--- config.mk ---
export PLATFORM = asap7
export DESIGN_NAME = adc_capture_ctrl
export DESIGN_NICKNAME = d
export VERILOG_FILES = /design/src/rtl/adc_capture_ctrl.sv
export SDC_FILE = /design/constraint.sdc
export NUM_CORES = 1
export LEC_CHECK = 0
export BUFFER_PORTS_ARGS = -buffer_cell BUFx2_ASAP7_75t_R
export CORE_UTILIZATION = 50
export CORNER = WC
export DETAILED_ROUTE_END_ITERATION = 7
export PLACE_DENSITY = 0.72
export SLEW_MARGIN = 20
export SYNTH_ARGS = -nofsm -noshare
export SYNTH_HDL_FRONTEND = slang
export SYNTH_SLANG_ARGS = --single-unit
--- constraint.sdc ---
# times in ps, capacitances in fF
create_clock -name clk -period 970 [get_ports clk]
set_input_delay 242.5 -clock clk [delete_from_list [all_inputs] [get_ports clk]]
set_output_delay 242.5 -clock clk [all_outputs]
set_load 1 [all_outputs]
--- src/rtl/adc_capture_ctrl.sv ---
// Trigger/decimation controller that captures one frame of ADC samples into a buffer.
// The config is latched at arm time, so the inputs may change while a capture is running.
module adc_capture_ctrl #(
  parameter int DATA_W = 8,
  parameter int ADDR_W = 10
) (
  input  logic              clk,
  input  logic              rst,
  input  logic              start,
  input  logic              abort,
  input  logic [1:0]        trig_mode,
  input  logic              ext_trig,
  input  logic [DATA_W-1:0] trig_level,
  input  logic [7:0]        decim,
  input  logic [ADDR_W-1:0] frame_len_m1,
  input  logic              sample_valid,
  input  logic [DATA_W-1:0] sample_in,
  output logic              wr_en,
  output logic [ADDR_W-1:0] wr_addr,
  output logic [DATA_W-1:0] wr_data,
  output logic              busy,
  output logic              armed,
  output logic              done
);

  typedef enum logic [1:0] {IDLE, ARMED, CAPTURE, DONE} state_t;

  typedef struct packed {
    logic [1:0]        mode;
    logic [DATA_W-1:0] level;
    logic [7:0]        decim;
    logic [ADDR_W-1:0] flen_m1;
  } cfg_t;

  state_t             state_q, state_d;
  cfg_t               cfg_q;
  logic [DATA_W-1:0]  prev_q;
  logic               fresh_q;
  logic [7:0]         dcnt_q;
  logic [ADDR_W-1:0]  addr_q;
  logic               arm_now, write_now, trig_hit, last_wr;

  // Crossing modes need a valid previous sample from this arming.
  always_comb begin
    trig_hit = 1'b0;
    case (cfg_q.mode)
      2'b00: trig_hit = 1'b1;
      2'b01: trig_hit = !fresh_q && ($signed(prev_q) <  $signed(cfg_q.level))
                                 && ($signed(sample_in) >= $signed(cfg_q.level));
      2'b10: trig_hit = !fresh_q && ($signed(prev_q) >= $signed(cfg_q.level))
                                 && ($signed(sample_in) <  $signed(cfg_q.level));
      default: trig_hit = ext_trig;
    endcase
  end

  assign last_wr = (addr_q == cfg_q.flen_m1);

  always_comb begin
    state_d   = state_q;
    arm_now   = 1'b0;
    write_now = 1'b0;
    case (state_q)
      IDLE: if (start && !abort) begin
        state_d = ARMED;
        arm_now = 1'b1;
      end
      ARMED: begin
        if (abort) state_d = IDLE;
        else if (sample_valid && trig_hit) begin
          write_now = 1'b1;
          state_d   = last_wr ? DONE : CAPTURE;
        end
      end
      CAPTURE: begin
        if (abort) state_d = IDLE;
        else if (sample_valid && dcnt_q == 8'd0) begin
          write_now = 1'b1;
          if (last_wr) state_d = DONE;
        end
      end
      default: state_d = IDLE;
    endcase
  end

  always_ff @(posedge clk or posedge rst) begin
    if (rst) begin
      state_q <= IDLE;
      cfg_q   <= '0;
      prev_q  <= '0;
      fresh_q <= 1'b0;
      dcnt_q  <= '0;
      addr_q  <= '0;
      wr_en   <= 1'b0;
      wr_addr <= '0;
      wr_data <= '0;
    end else begin
      state_q <= state_d;
      wr_en   <= write_now;
      if (sample_valid) prev_q <= sample_in;
      if (arm_now) begin
        cfg_q   <= '{mode: trig_mode, level: trig_level, decim: decim, flen_m1: frame_len_m1};
        fresh_q <= 1'b1;
        dcnt_q  <= '0;
        addr_q  <= '0;
      end else if (state_q == ARMED && sample_valid) begin
        fresh_q <= 1'b0;
      end
      // Each write reloads the skip count; skipped valids count it down to 0.
      if (write_now) begin
        addr_q  <= addr_q + ADDR_W'(1);
        dcnt_q  <= cfg_q.decim;
        wr_addr <= addr_q;
        wr_data <= sample_in;
      end else if (state_q == CAPTURE && sample_valid && !abort && dcnt_q != 8'd0) begin
        dcnt_q  <= dcnt_q - 8'd1;
      end
    end
  end

  assign busy  = (state_q == ARMED) || (state_q == CAPTURE);
  assign armed = (state_q == ARMED);
  assign done  = (state_q == DONE);

endmodule

--- asap7_excerpts/config.mk ---
# Excerpt of asap7/config.mk
# The design's config.mk overrides what is set with ?=.
export DONT_USE_CELLS          = *x1p*_ASAP7* *xp*_ASAP7*
export DONT_USE_CELLS          += SDF* ICG*
export PLACE_DENSITY ?= 0.60
export MIN_ROUTING_LAYER       ?= M2
export MIN_CLK_ROUTING_LAYER   ?= M4
export MAX_ROUTING_LAYER       ?= M7
--- asap7_excerpts/tech.lef ---
# Excerpt of asap7/lef/asap7_tech_1x_201209.lef
LAYER M2
  TYPE ROUTING ;
  DIRECTION HORIZONTAL ;
  WIDTH 0.018 ;
  PITCH 0.045 0.036 ;
END M2
LAYER M3
  TYPE ROUTING ;
  DIRECTION VERTICAL ;
  PITCH 0.036 ;
  WIDTH 0.018 ;
END M3
LAYER M4
  TYPE ROUTING ;
  DIRECTION HORIZONTAL ;
  PITCH 0.048 ;
  WIDTH 0.024 ;
END M4
LAYER M5
  TYPE ROUTING ;
  DIRECTION VERTICAL ;
  PITCH 0.048 ;
  WIDTH 0.024 ;
END M5
LAYER M6
  TYPE ROUTING ;
  DIRECTION HORIZONTAL ;
  PITCH 0.064 ;
  WIDTH 0.032 ;
END M6
LAYER M7
  TYPE ROUTING ;
  DIRECTION VERTICAL ;
  PITCH 0.064 ;
  WIDTH 0.032 ;
  TYPE ROUTING ;
  DIRECTION VERTICAL ;
END M7
# Excerpt of asap7/lef/asap7sc7p5t_28_R_1x_220121a.lef
SITE asap7sc7p5t
  CLASS CORE ;
  SIZE 0.054 BY 0.270 ;
END asap7sc7p5t
--- asap7_excerpts/setRC.tcl ---
# Excerpt of asap7/setRC.tcl
# kohm/um and fF/um, for estimates until the routed wires are extracted.
set_layer_rc -layer M2 -resistance 4.62311E-02 -capacitance 1.84542E-01
set_layer_rc -layer M3 -resistance 3.63251E-02 -capacitance 1.53955E-01
set_layer_rc -layer M4 -resistance 2.03083E-02 -capacitance 1.89434E-01
set_layer_rc -layer M5 -resistance 1.93005E-02 -capacitance 1.71593E-01
set_layer_rc -layer M6 -resistance 1.18619E-02 -capacitance 1.76146E-01
set_layer_rc -layer M7 -resistance 1.25311E-02 -capacitance 1.47030E-01
set_wire_rc -signal -resistance 3.23151E-02 -capacitance 1.73323E-01
set_wire_rc -clock -resistance 5.13971E-02 -capacitance 1.44549E-01
--- asap7_excerpts/cells.lib ---
/* An excerpt, not the whole library; the values are those that the flow read. It holds, for a
   selection of cell families, the type with the most instances after synthesis of run 1. Some cells
   of the worst setup path after layout of run 1 are included. Some of that path's arcs have their
   delay table, with only the index points near the path's slews and loads. Of an arc's conditions,
   only those that set its delay on the path are kept. Further tables are examples, with their first
   few index points only. Units and nominal conditions, the same in each file, are given once. Other
   cells, attributes and tables are omitted. */
/* asap7/lib/NLDM/asap7sc7p5t_AO_RVT_SS_nldm_211120.lib.gz */
library (asap7sc7p5t_AO_RVT_SS_nldm_211120) {
  delay_model : table_lookup;
  capacitive_load_unit (1,ff);
  leakage_power_unit : "1pW";
  time_unit : "1ps";
  voltage_unit : "1V";
  nom_temperature : 100;
  nom_voltage : 0.63;
  operating_conditions (PVT_0P63V_100C) {
    process : 1;
    temperature : 100;
    voltage : 0.63;
  }
  lu_table_template (delay_template_7x7_x1) {
    variable_1 : input_net_transition;
    variable_2 : total_output_net_capacitance;
  }
  cell (AO21x2_ASAP7_75t_R) {
    area : 0.10206;
    pin (Y) {
      direction : output;
      function : "(A1 * A2) + (B)";
      timing () {
        related_pin : "A2";
        timing_sense : positive_unate;
        timing_type : combinational;
        cell_rise (delay_template_7x7_x1) {
          index_1 ("20, 40, 80, 160");
          index_2 ("1.44, 2.88");
          values ( \
            "34.1196, 39.844", \
            "40.4318, 46.1308", \
            "50.1129, 56.0026", \
            "63.6053, 69.4848" \
          );
        }
      }
    }
    pin (A1) {
      direction : input;
      capacitance : 0.514953;
    }
    pin (A2) {
      direction : input;
      capacitance : 0.529686;
    }
    pin (B) {
      direction : input;
      capacitance : 0.530288;
    }
  }
}
/* asap7/lib/NLDM/asap7sc7p5t_INVBUF_RVT_SS_nldm_220122.lib.gz */
library (asap7sc7p5t_INVBUF_RVT_SS_nldm_211120) {
  lu_table_template (delay_template_7x7_x1) {
    variable_1 : input_net_transition;
    variable_2 : total_output_net_capacitance;
  }
  cell (BUFx2_ASAP7_75t_R) {
    area : 0.0729;
    pin (Y) {
      direction : output;
      function : "A";
      timing () {
        related_pin : "A";
        timing_sense : positive_unate;
        timing_type : combinational;
        cell_fall (delay_template_7x7_x1) {
          index_1 ("5, 10");
          index_2 ("1.44, 2.88, 5.76");
          values ( \
            "27.6902, 32.3373, 40.2369", \
            "29.3422, 33.9744, 41.8852" \
          );
        }
      }
    }
    pin (A) {
      direction : input;
      capacitance : 0.5065;
    }
  }
  cell (INVx1_ASAP7_75t_R) {
    area : 0.04374;
    leakage_power () {
      value : 707.158;
    }
    pin (Y) {
      direction : output;
      function : "!A";
    }
    pin (A) {
      direction : input;
      capacitance : 0.578766;
    }
  }
}
/* asap7/lib/NLDM/asap7sc7p5t_OA_RVT_SS_nldm_211120.lib.gz */
library (asap7sc7p5t_OA_RVT_SS_nldm_211120) {
  lu_table_template (delay_template_7x7_x1) {
    variable_1 : input_net_transition;
    variable_2 : total_output_net_capacitance;
  }
  power_lut_template (power_template_7x7_x1) {
    variable_1 : input_transition_time;
    variable_2 : total_output_net_capacitance;
  }
  cell (OA211x2_ASAP7_75t_R) {
    area : 0.11664;
    pin (Y) {
      direction : output;
      function : "(A1 * B * C) + (A2 * B * C)";
      timing () {
        related_pin : "B";
        timing_sense : positive_unate;
        timing_type : combinational;
        when : "(A1 * A2 * C)";
        cell_fall (delay_template_7x7_x1) {
          index_1 ("10, 20");
          index_2 ("1.44, 2.88");
          values ( \
            "54.3689, 60.5942", \
            "57.5715, 63.7942" \
          );
        }
      }
    }
    pin (A1) {
      direction : input;
      capacitance : 0.452518;
    }
    pin (A2) {
      direction : input;
      capacitance : 0.481403;
    }
    pin (B) {
      direction : input;
      capacitance : 0.364942;
    }
    pin (C) {
      direction : input;
      capacitance : 0.375156;
    }
  }
  cell (OA21x2_ASAP7_75t_R) {
    area : 0.10206;
    leakage_power () {
      value : 2495.68;
    }
    pin (Y) {
      direction : output;
      function : "(A1 * B) + (A2 * B)";
      internal_power () {
        related_pin : "B";
        when : "(!A1 * A2)";
        rise_power (power_template_7x7_x1) {
          index_1 ("5, 10, 20");
          index_2 ("1.44, 2.88, 5.76");
          values ( \
            "0.137654, 0.143701, 0.149335", \
            "0.135728, 0.141562, 0.147293", \
            "0.132475, 0.137758, 0.143481" \
          );
        }
      }
    }
    pin (A1) {
      direction : input;
      capacitance : 0.513005;
    }
    pin (A2) {
      direction : input;
      capacitance : 0.542924;
    }
    pin (B) {
      direction : input;
      capacitance : 0.531608;
    }
  }
}
/* asap7/lib/NLDM/asap7sc7p5t_SEQ_RVT_SS_nldm_220123.lib */
library (asap7sc7p5t_SEQ_RVT_SS_nldm_220123) {
  power_lut_template (passive_power_template_7x1) {
    variable_1 : input_transition_time;
  }
  cell (DFFASRHQNx1_ASAP7_75t_R) {
    area : 0.37908;
    leakage_power () {
      value : 4004.39;
    }
    pin (QN) {
      direction : output;
      function : "IQN";
    }
    pin (CLK) {
      direction : input;
      capacitance : 0.433982;
      internal_power () {
        when : "(!D * !RESETN * !SETN * !QN)";
        rise_power (passive_power_template_7x1) {
          index_1 ("5, 10, 20");
          values ( \
            "0.212268, 0.210696, 0.208206" \
          );
        }
      }
    }
    pin (D) {
      direction : input;
      capacitance : 0.527811;
    }
    pin (RESETN) {
      direction : input;
      capacitance : 0.704025;
    }
    pin (SETN) {
      direction : input;
      capacitance : 1.02641;
    }
    ff (IQN,IQNN) {
      clear : "!SETN";
      clocked_on : "CLK";
      next_state : "!D";
      preset : "!RESETN";
    }
  }
}
/* asap7/lib/NLDM/asap7sc7p5t_SIMPLE_RVT_SS_nldm_211120.lib.gz */
library (asap7sc7p5t_SIMPLE_RVT_SS_nldm_211120) {
  lu_table_template (delay_template_7x7_x1) {
    variable_1 : input_net_transition;
    variable_2 : total_output_net_capacitance;
  }
  cell (AND3x1_ASAP7_75t_R) {
    area : 0.08748;
    pin (Y) {
      direction : output;
      function : "(A * B * C)";
      timing () {
        related_pin : "B";
        timing_sense : positive_unate;
        timing_type : combinational;
        cell_rise (delay_template_7x7_x1) {
          index_1 ("80, 160, 320");
          index_2 ("1.44, 2.88");
          values ( \
            "55.8127, 66.2877", \
            "67.4347, 78.0918", \
            "84.6738, 95.8631" \
          );
        }
      }
    }
    pin (A) {
      direction : input;
      capacitance : 0.548668;
    }
    pin (B) {
      direction : input;
      capacitance : 0.511133;
    }
    pin (C) {
      direction : input;
      capacitance : 0.510343;
    }
  }
  cell (NAND2x1_ASAP7_75t_R) {
    area : 0.08748;
    leakage_power () {
      value : 1019.9;
    }
    pin (Y) {
      direction : output;
      function : "(!A) + (!B)";
    }
    pin (A) {
      direction : input;
      capacitance : 0.924899;
    }
    pin (B) {
      direction : input;
      capacitance : 0.924444;
    }
  }
}
# Yosys cells after proc, flatten, opt, wreduce, memory -nomap -nowiden
# Cells that the tools add are included.
# totals
reg_bits	76
in_bits	42
output_inout_bits	22
word_cells	73
# op_classes
addsub	2
n_lt_le_gt_ge	4
eq_ne	10
n_mux	23
n_reduce_logical	22
# op_table
operator	n
two-way mux 8 bit	3
two-way mux 10 bit	2
greater-or-equal comparator 8 bit	2
< comparator 8 bit	2
two-way mux 2 bit	6
logical AND 1 bit	11
adder 10 x 1 -> 10 bit (second input constant)	1
equality test 10 bit	1
two-way mux 1 bit	9
zero test 8 bit	1
nonzero test 8 bit	1
subtractor 8 x 1 -> 8 bit (second input constant)	1
equality test 2 bit (second input constant)	3
inequality test 3 bit (second input constant)	2
case mux 2 bit (3 select lines)	1
equality test 2 x 1 -> 1 bit (second input constant)	2
zero test 2 bit	2
AND reduction 4 bit	1
nonzero test 2 bit	2
inequality test 3 x 2 -> 1 bit (second input constant)	1
case mux 1 bit (3 select lines)	1
nonzero test 3 bit	1
zero test 1 bit	2
inequality test 2 bit (second input constant)	1
other kinds (2)	2

# Longest topological paths before layout
# Gate-level depths: netlist of run 1.
# logic_depth
depth_word	9
mapped_depth	10
mapped_depth_nobuf	8

# Worst setup path after synthesis of run 1
# Ideal clock, no wire load.
# synth_timing
kind	input port to flip-flop
startpoint	input sample_in[1]
endpoint	register wr_addr[0]
setup_ps	34.0
arrival_ps	634.0
required_time_ps	936.0
setup_slack_ps	302.0
path_stages	10
path_buffers	2
path_cell_list	OA211x2 > OR3x1 > AO221x1 > AND2x2 > AO221x1 > AO21x2 > NAND2x2 > BUFx6f > BUFx12f > OA21x2
# synth_between
elab_chain_len	7
elab_cells_between_ends	9
classes_between	order compare: 2; mux: 4; reduce/logical: 3
# synth_lines
item	line	source
start, declared	17	input logic [DATA_W-1:0] sample_in,
< comparator 8 bit / greater-or-equal comparator 8 bit (equally long branches)	51, 49	
logical AND 1 bit, on equally long branches	51, 49	
case mux 1 bit (3 select lines) *	46	case (cfg_q.mode)
logical AND 1 bit *	69	else if (sample_valid && trig_hit) begin
two-way mux 1 bit *	69	
two-way mux 1 bit *	68	if (abort) state_d = IDLE;
case mux 1 bit (2 select lines) *	62	case (state_q)
via write_now	41	logic arm_now, write_now, trig_hit, last_wr;
end signal, assigned	112	wr_addr <= addr_q;
end, declared	19	output logic [ADDR_W-1:0] wr_addr,
# The timed path passes the listed nets; every way through them passes the cells marked *.
# A chain may end at the register's enable or synchronous reset.

# Worst setup path in the final report of run 1
# layout_timing
startpoint	input sample_in[1]
endpoint	register addr_q[1]
# layout_between
elab_chain_len	8
elab_cells_between_ends	11
classes_between	order compare: 2; mux: 5; reduce/logical: 4
# layout_lines
item	line	source
< comparator 8 bit / greater-or-equal comparator 8 bit (equally long branches)	51, 49	
logical AND 1 bit, on equally long branches	51, 49	
case mux 1 bit (3 select lines) *	46	
logical AND 1 bit *	69	
two-way mux 1 bit *	69	
two-way mux 1 bit *	68	
case mux 1 bit (2 select lines) *	62	
two-way mux 10 bit / nonzero test 2 bit (equally long branches)	n/a	
end signal, assigned	110	addr_q <= addr_q + ADDR_W'(1);
end, declared	40	logic [ADDR_W-1:0] addr_q;
# Mark *: on every way between the ends. The rest lies on a longest branch, timed or not.

# Use of the excerpt's cells after synthesis of run 1
# synth_cells_by_type
cell	n	total_area_um2
DFFASRHQNx1	76	28.810
INVx1	64	2.799
OA21x2	48	4.899
NAND2x1	48	4.199
AND3x1	21	1.837
BUFx2	18	1.312
OA211x2	3	0.350
AO21x2	1	0.102
types not in the excerpt (32)	140	16.607
total	419	60.915

# Slew, load and delay along the final worst setup path of run 1
# Extracted parasitics: loads include the wires, and delays are computed at the effective capacitance, not at the whole load.
# layout_path_start
kind	input port to flip-flop
port_arrival_ps	242.5
# layout_arcs
cell	pins	edges	wire_delay_in_ps	input_transition_ps	fanout	load_cap_fF	arc_delay_ps
BUFx2	A -> Y	fall -> fall	0.0	0.1	4	2.29	28.7
OA211x2	B -> Y	fall -> fall	0.1	19.3	1	0.64	53.9
OR3x1	C -> Y	fall -> fall	0.1	20.5	1	1.04	48.8
AO221x1	B1 -> Y	fall -> fall	0.1	21.9	2	1.46	50.8
AND4x1	C -> Y	fall -> fall	0.2	26.7	1	1.25	33.1
AOI22x1	B2 -> Y	fall -> rise	0.2	19.4	2	1.24	24.8
AO21x2	A2 -> Y	rise -> rise	0.1	45.9	2	2.47	45.9
BUFx2	A -> Y	rise -> rise	0.2	26.4	34	24.90	105.2
AND3x1	B -> Y	rise -> rise	4.6	194.6	4	2.28	77.4
AO221x1	A2 -> Y	rise -> rise	0.1	45.3	1	0.71	47.7
# layout_capture
arrival_ps	764.5
required_time_ps	1030.2
setup_slack_ps	265.6

==> results of run 1 <==
## worst min-delay path by stage
stage,end,depth (start not counted),slack (ps)
global placement,prev_q[4]$_DFFE_PP0P_,2,101
global route,prev_q[0]$_DFFE_PP0P_,2,104
finish,prev_q[0]$_DFFE_PP0P_,2,100
detailed placement,prev_q[0]$_DFFE_PP0P_,2,101
CTS,prev_q[0]$_DFFE_PP0P_,2,101
floorplan,prev_q[0]$_DFFE_PP0P_,2,97
## area by class of cell
type / count / area [sq um]
Tie cell: 76 / 3.32
Tap cell: 80 / 2.33
Timing Repair Buffer: 68 / 4.97
Multi-Input combinational cell: 256 / 27.3
Fill cell: 675 / 47.2
Clock inverter: 1 / 0.0729
Clock buffer: 13 / 1.55
Inverter: 64 / 2.84
Sequential cell: 76 / 28.8
## worst max-delay path, cell delays in order
cell	delay [ps]
BUFx2	29
OA211x2	54
OR3x1	49
AO221x1	51
AND4x1	33
AOI22x1	25
AO21x2	46
BUFx2	105
AND3x1	77
AO221x1	48
## sequential cells by signal, indices dropped and copies added (netlist names)
name / cells
state_q: 2
dcnt_q: 8
wr_data: 8
prev_q: 8
addr_q: 10
cfg_q: 28
wr_addr: 10
wr_en: 1
fresh_q: 1
## stage by stage
step | cells | hold slack (ps) | util, %
after global routing | 634 | 104 | 60.1
after CTS | 634 | 101 | 60.1
final | 634 | 100 | 60.1
after detailed placement | 620 | 101 | 58.8
after floorplan | 494 | 97.0 | -
after global placement | 620 | 101 | 58.8
## per-layer routing
metal  vias up  GRT usage [%]
M3         214           17.4
M7           -              0
M6           0              0
M1        1583              -
M2        2274           17.4
M4          42           2.95
M5           0           2.56
## kinds of logic after synthesis
family	after synthesis	share of synthesized area (%)
xor+xnor	17	4.48
flops	76	47.3
other cells	1	0.0718
simple gates	117	17.8
compound gates	122	22.6
buf+inv	86	7.80
## power by group through the flow
stage | Clock (mW) | Sequential (mW) | Combinational, mW
finish | 0.0464 | 0.114 | 0.109
global placement | 0 | 0.115 | 0.108
floorplan | 0 | 0.112 | 0.0904
global route | 0.0492 | 0.115 | 0.115
CTS | 0.0469 | 0.114 | 0.110
detailed placement | 0 | 0.116 | 0.109
## placed cells by master, fill, tap and decap left out, types with 2 or more instances in the layout
| cell | instances |
|---|---|
| OAI21x1 | 5 |
| OR3x1 | 6 |
| AO22x1 | 11 |
| TIEHIx1 | 76 |
| OR4x1 | 4 |
| NOR2x1 | 6 |
| AND4x1 | 3 |
| BUFx8 | 2 |
| BUFx2 | 68 |
| AND3x1 | 21 |
| XNOR2x2 | 3 |
| OA21x2 | 48 |
| BUFx4 | 9 |
| DFFASRHQNx1 | 76 |
| AO221x1 | 9 |
| INVx1 | 63 |
| AO21x1 | 25 |
| AOI21x1 | 5 |
| NAND2x1 | 48 |
| AO32x1 | 4 |
| XOR2x2 | 14 |
| AND2x2 | 12 |
| OA211x2 | 3 |
| OR2x2 | 11 |
| AOI22x1 | 4 |
==> impl_results.md, run 1 <==
- Die height: 13.0 um
- FF+latch count, synth: 76
- Avg Inst Size Synth: 0.145 sq um
- Setup TNS: 0 ps
- Largest net degree at the start of global routing: 57
- Worst-skew pair later-pin latency: 91 ps
- Critical Path Start Type: input pin
- Slew margin rel.: 26.9%
- Period utilisation layout: 72.6%
- Die Footprint: 170 sq um
- Synth warn: 1
- Most area-consuming cells after synthesis: DFFASRHQNx1 47%, OA21x2 8.0%, NAND2x1 6.9%, INVx1 4.6%, XOR2x2 3.7%
- CP Class: in -> reg
- RR Endpoint: addr_q[1]$_DFFE_PP0P_
- Combinational share of power: 40.5%
- Port Buffers: 63
- Cell count after synthesis: 419
- CTS H-tree depth: 3
- Fmax: 1420 MHz
- Crit path capture: addr_q[1]$_DFFE_PP0P_
- Post-synth top cells: 76 x DFFASRHQNx1, 64 x INVx1, 48 x NAND2x1, 48 x OA21x2, 25 x AO21x1
- Core Area: 118 sq um
- Synth cell types: 40
- Cell area power density: 3780 nW/um^2
- Placed cell area: 69.6 sq um
- Max-Cap Viols: 0
- VDD IR max: 1850 uV
- Status: complete, no violations
- Count leader, synth: DFFASRHQNx1
- Place WS: 173 ps
- Worst Path Max Fanout: 34
- Min-delay src: prev_q[0]$_DFFE_PP0P_
- CTS Hold Bufs: 0
- WL M4: 105 um
- Minimum clock period: 704 ps
- Reg-to-reg slack, setup: 305 ps
- Highest metal used: M5
- Seq/Total Area, Yosys: 47.3%
- First-pass GRT wire length: 1.79 mm
- Ant. Diodes: 0
- DR vias: 4113
- Row count: 40
- Total wire length: 1.11 mm
- Yosys top cell area share: 47.3%
- Final Setup Violations: 0
- FF-to-FF Start: cfg_q[22]$_DFFE_PP0P_
- DRC viols: 0
- TritonCTS clock tree: done
- Int Power: 0.180 mW
- Sink Count: 76
- Wl on M2: 380 um
- Fin worst setup slack: 266 ps
- CP arrival: 765 ps
- Dpl hpwl: 811 um
- Number of vias per cell: 6.49
- Final Instance Area: 71.2 sq um
- Total power: 0.269 mW
- Clock slew at reported path FFs: 34 ps
- Synth Cell Area: 60.9 sq um
- Number of global-route vias before repair: 3900
- Placer Congestion: 0.516
- R2R cell count: 9
- Hold Path Class: reg -> reg
- Endpoints failing hold: 0
- Post-synth ARST share: 100%
- Slew @ Worst Pin: 234 ps
- Layout area overhead: 16.9%
- Drt pass-1 iters: 4
- Post_cts resized: 0
- DR iter-0 viols: 159
- Register share of total power: 42.3%
- Starting Density: 51.5%
- CTS buffer count: 9
- Sw Share: 32.8%
- Leading area contributor after synthesis: DFFASRHQNx1
- M3 wire len: 583 um
- Net Sw Power: 0.0881 mW
- Critical path origin: sample_in[1]
- WL per Instance: 1.75 um
- Share of layout cells above drive strength 1: 33.0%
- Leakage power: 646 nW
- I/O pins: 64
- Post-CTS Setup Repair Bufs: 0
- Top FF cell, synth: DFFASRHQNx1
- Die X: 13.0 um
- Final slew viol count: 0
- Power share of the clock group: 17.3%
- CTS root buf: BUFx4
- Clock Tree Buf Depth: 2
- DRT antenna net count: 0
- GR Util All Layers: 8.22%
- Setup clock skew after layout: 6.48 ps
- CP required: 1030 ps
- GRT overflow: 0
- RSZ-0062 raised after global routing: no
- Crit. End Element: flip-flop
- Final-stage net count: 593
Note: power is estimated with default switching activity, not from simulation.
==> run 2, diff against run 1 <==
clock period = 735 ps   (was 970 ps; I/O delays follow)
==> impl_results.md, run 2 (synthesis gave the netlist of run 1 again) <==
- CP required: 820 ps
- CTS H-tree depth: 3
- Ant. Diodes: 0
- Net Sw Power: 0.120 mW
- Worst Path Max Fanout: 34
- CP arrival: 692 ps
- TritonCTS clock tree: done
- Clock slew at reported path FFs: 37 ps
- CTS buffer count: 9
- Biggest regs: cfg_q x28, addr_q x10, wr_addr x10
- WL per Instance: 1.76 um
- Most frequent cells in the layout: 76 x DFFASRHQNx1, 76 x TIEHIx1, 65 x BUFx2, 63 x INVx1
- Cell area power density: 5000 nW/um^2
- Post-CTS Setup Repair Bufs: 0
- Slew margin rel.: 31.6%
- Die X: 13.0 um
- Largest net degree at the start of global routing: 54
- Hold path depth: 2
- CTS root buf: BUFx4
- Minimum clock period: 607 ps
- Number of vias per cell: 6.43
- Core Area: 118 sq um
- CP Class: reg -> reg
- Dpl hpwl: 826 um
- CTS Hold Bufs: 0
- I/O pins: 64
- Power share of the clock group: 18.5%
- GRT overflow: 0
- DRT antenna net count: 0
- Layout area overhead: 18.7%
- Register share of total power: 41.5%
- Critical Path Start Type: flip-flop
- Fmax: 1650 MHz
- Worst-skew pair later-pin latency: 93 ps
- Final slew viol count: 0
- Int Power: 0.241 mW
- Port Buffers: 63
- Placed cell area: 69.9 sq um
- Placer Congestion: 0.515
- R2R cell count: 9
- First-pass GRT wire length: 1.84 mm
- Share of layout cells above drive strength 1: 33.8%
- Biggest register: cfg_q
- Clock Tree Buf Depth: 2
- Total wire length: 1.13 mm
- Sw Share: 33.2%
- Post_cts resized: 0
- Place WS: 55.8 ps
- Hold Path Class: reg -> reg
- DR vias: 4112
- Fin worst setup slack: 128 ps
- Total power: 0.361 mW
- Starting Density: 51.5%
- RSZ-0062 raised after global routing: no
- Setup TNS: 0 ps
- FILL cells: 638
- Endpoints failing hold: 0
- Sink Count: 76
- Number of global-route vias before repair: 4108
- Final-stage net count: 597
- Crit. End Element: flip-flop
- Max-Cap Viols: 0
- Leakage power: 674 nW
- Combinational share of power: 40.0%
- Status: complete, no violations
- Setup clock skew after layout: 6.34 ps
- DR iter-0 viols: 117
- Max reg flops: 28
- Row count: 40
- Final Setup Violations: 0
- Die Footprint: 170 sq um
- Slew @ Worst Pin: 219 ps
- VDD IR max: 2600 uV
- Period utilisation layout: 82.5%
- DRC viols: 0
- Die height: 13.0 um
- Drt pass-1 iters: 4
- Final Instance Area: 72.3 sq um
- GR Util All Layers: 8.47%
run 2: cell types whose count changed in the layout (fill, tap and decap cells not counted):
cell	previous run	this run
BUFx10	1	3
BUFx12f	0	2
BUFx2	68	65
BUFx3	1	2
BUFx5	0	2
BUFx6f	0	1
BUFx8	2	0
INVx3	1	3
INVx5	0	1
run 2: layout make-up:
type / count / area [sq um] / area share [%]
well taps: 80 / 2.33 / 3.23
tie cells: 76 / 3.32 / 4.60
repair buffers: 72 / 5.82 / 8.05
clock buffers: 12 / 1.53 / 2.12
inverters: 64 / 2.83 / 3.91
multi-input cells: 256 / 27.3 / 37.8
flip-flops and latches: 76 / 28.8 / 39.9
clock inverters: 4 / 0.335 / 0.464
run 2: critical path: stages (launching register included):
cell and delay, ps:
DFFASRHQNx1 129, OA211x2 81, AO21x1 34, AO221x1 50, AND2x2 33, AO221x1 50, AO21x2 46, BUFx5 64
AND2x4 48, AO222x2 59
run 2: power by group through the flow:
stage          clock (mW)  combinational, mW  sequential (mW)
2_1_floorplan           0              0.119            0.148
3_3_place_gp            0              0.142            0.152
4_1_cts            0.0677              0.144            0.150
3_5_place_dp            0              0.144            0.153
5_1_grt            0.0709              0.152            0.152
6_report           0.0668              0.144            0.150
run 2: final timing paths:
check | start | end | slack [ps]
min in group asynchronous | rst | cfg_q[10]$_DFFE_PP0P_ | 100
setup / recovery | cfg_q[22]$_DFFE_PP0P_ | dcnt_q[3]$_DFFE_PP0P_ | 128
hold / removal | prev_q[1]$_DFFE_PP0P_ | prev_q[1]$_DFFE_PP0P_ | 99
max in group asynchronous | rst | dcnt_q[4]$_DFFE_PP0P_ | 523
setup reg to reg | cfg_q[22]$_DFFE_PP0P_ | dcnt_q[3]$_DFFE_PP0P_ | 128
hold reg to reg | prev_q[1]$_DFFE_PP0P_ | prev_q[1]$_DFFE_PP0P_ | 99
run 2: layer usage:
layer  global-route usage, %  wire [um]
M2                      16.8        385
M7                         0          0
M6                         0          0
M3                      18.6        607
M4                      2.33         86
M5                      3.64         46
run 2: through the flow:
stage	hold WS (ps)	cells	util (%)
floorplan	97.0	494	-
global placement	101	622	59.0
detailed placement	101	622	59.0
CTS	99.5	638	60.6
global route	92.4	640	61.1
finish	99.3	640	61.1
==> run 3, diff against run 2 <==
clock period = 570 ps   (was 735 ps; I/O delays follow)
==> impl_results.md, run 3 (synthesis gave the netlist of run 1 again) <==
- Net Sw Power: 0.155 mW
- Buf/Inv on CP: 4
- Minimum clock period: 555 ps
- Fmax: 1800 MHz
- CP Class: reg -> reg
- Port Buffers: 63
- Ant. Diodes: 0
- First-pass GRT wire length: 1.88 mm
- Crit path capture: addr_q[2]$_DFFE_PP0P_
- I/O pins: 64
- FF-to-FF Start: cfg_q[19]$_DFFE_PP0P_
- CP top delay family: compound AO/OA/AOI/OAI gates
- Int Power: 0.315 mW
- Crit. End Element: flip-flop
- Worst-skew pair later-pin latency: 92 ps
- Worst Path Max Fanout: 10
- Drt pass-1 iters: 3
- Status: complete, no violations
- DRC viols: 0
- Clock slew at reported path FFs: 37 ps
- Setup clock skew after layout: 6.66 ps
- Most common cell on crit path: BUFx3
- Clock Tree Buf Depth: 2
- Cell area power density: 6340 nW/um^2
- Leakage power: 715 nW
- Combinational share of power: 42.1%
- Most frequent cells in the layout: 86 x BUFx2, 76 x DFFASRHQNx1, 76 x TIEHIx1, 63 x INVx1
- CTS Hold Bufs: 0
- Period utilisation layout: 97.4%
- CP required: 633 ps
- CTS buffer count: 9
- Hold slack: 79.5 ps
- DR iter-0 viols: 87
- Power share of the clock group: 17.5%
- CP max-delay cell: DFFASRHQNx1
- R2R cell count: 11
- Cells along the critical path: BUFx3 -> BUFx2 -> AO22x1 -> OR3x1 -> NAND3x1 -> AO221x1 -> AO21x2 -> BUFx6f -> BUFx3 -> AND4x1 -> AO21x1
- GR Util All Layers: 8.55%
- Endpoints failing hold: 0
- CTS H-tree depth: 3
- Max reg flops: 28
- Number of global-route vias before repair: 4137
- Biggest register: cfg_q
- Register share of total power: 40.4%
- Critical path origin: cfg_q[19]$_DFFE_PP0P_
- CTS root buf: BUFx4
- WL per Instance: 1.69 um
- Die height: 13.0 um
- CP arrival: 618 ps
- Hold Path Class: in -> reg
- Slew margin rel.: 49.4%
- Total wire length: 1.13 mm
- Dpl hpwl: 875 um
- Largest stage delay, worst path: 108 ps
- Row count: 40
- Biggest regs: cfg_q x28, addr_q x10, wr_addr x10
- Die X: 13.0 um
- Final slew viol count: 0
- Number of vias per cell: 6.33
- Die Footprint: 170 sq um
- Total power: 0.471 mW
- Final Setup Violations: 0
- Slew @ Worst Pin: 162 ps
- Sw Share: 32.8%
- Sink Count: 76
- Starting Density: 51.5%
- RR Endpoint: addr_q[2]$_DFFE_PP0P_
- Core Area: 118 sq um
- TritonCTS clock tree: done
- DRT antenna net count: 0
- Critical Path Start Type: flip-flop
- DR vias: 4219
- Largest net degree at the start of global routing: 42
- Max-Cap Viols: 0
- Commonest non-fill, non-tap cell in the layout: BUFx2
- GRT overflow: 0
- Share of layout cells above drive strength 1: 37.0%
- Placer Congestion: 0.520
- Crit. path cell count: 11
- Reg-to-reg slack, setup: 15 ps
- Layout area overhead: 21.9%
- VDD IR max: 3360 uV
- Final-stage net count: 624
==> run 3: changes by cell type in the layout (fill, tap and decap cells not counted), sizes merged <==
| cell | change |
|---|---|
| INV | -1 |
| BUF | +28 |
==> run 3: metal layers <==
metal / up-vias / routed length, um / GRT usage, %
M3: 208 / 609 / 18.5
M6: 0 / 0 / 0
M5: 0 / 44 / 3.25
M4: 42 / 84 / 2.45
M2: 2322 / 390 / 17.5
M1: 1647 / - / -
M7: - / 0 / 0
==> run 3: area by class of cell <==
type / instances / area (sq um)
clock buffers: 13 / 1.55
clock inverters: 3 / 0.219
fillers: 671 / 44.1
inverters: 64 / 2.83
multi-input cells: 256 / 27.3
flip-flops and latches: 76 / 28.8
well taps: 80 / 2.33
tie cells: 76 / 3.32
repair buffers: 99 / 7.89
==> run 3: how the worst min path moves through the flow <==
| stage | slack [ps] | endpoint | startpoint | cells after the start |
|---|---|---|---|---|
| 2_1_floorplan | 97 | prev_q[0]$_DFFE_PP0P_ | prev_q[0]$_DFFE_PP0P_ | 2 |
| 3_3_place_gp | 101 | prev_q[4]$_DFFE_PP0P_ | prev_q[4]$_DFFE_PP0P_ | 2 |
| 3_5_place_dp | 102 | prev_q[4]$_DFFE_PP0P_ | prev_q[4]$_DFFE_PP0P_ | 2 |
| 4_1_cts | 78 | cfg_q[24]$_DFFE_PP0P_ | trig_level[6] | 2 |
| 5_1_grt | 74 | cfg_q[9]$_DFFE_PP0P_ | frame_len_m1[9] | 2 |
| 6_report | 79 | cfg_q[21]$_DFFE_PP0P_ | trig_level[3] | 2 |
==> run 3: power groups by stage <==
stage	registers [mW]	clock network [mW]	logic [mW]
2_1_floorplan	0.191	0	0.154
3_3_place_gp	0.193	0	0.192
3_5_place_dp	0.194	0	0.195
4_1_cts	0.191	0.0830	0.197
5_1_grt	0.193	0.0869	0.211
6_report	0.190	0.0824	0.198
==> run 3: repair_timing <==
action / CTS / global route
gates resized for setup: 0 / 1
endpoints found under the setup margin: 2 / 10
pin swaps: 0 / 1
setup buffers: 2 / 4
hold endpoints to repair: 0 / 0
==> run 3: worst reg2reg max path, delay by kind of cell, from the launching register on <==
kind	cells	stage delay [ps]
buf+inv	4	138
simple gates	3	119
compound gates	4	161
flops	1	108
==> run 3: metrics by stage <==
step / instances / setup TNS [ps] / util [%] / area (sq um) / setup slack (ps)
floorplan: 494 / 0 / - / 64.2 / 1.97
global placement: 645 / -932 / 60.8 / 72.0 / -36.6
detailed placement: 645 / -1015 / 60.8 / 72.0 / -40.7
CTS: 663 / 0 / 62.5 / 73.9 / 6.25
global route: 667 / -0.233 / 62.7 / 74.3 / -0.233
finish: 667 / 0 / 62.7 / 74.3 / 15.0
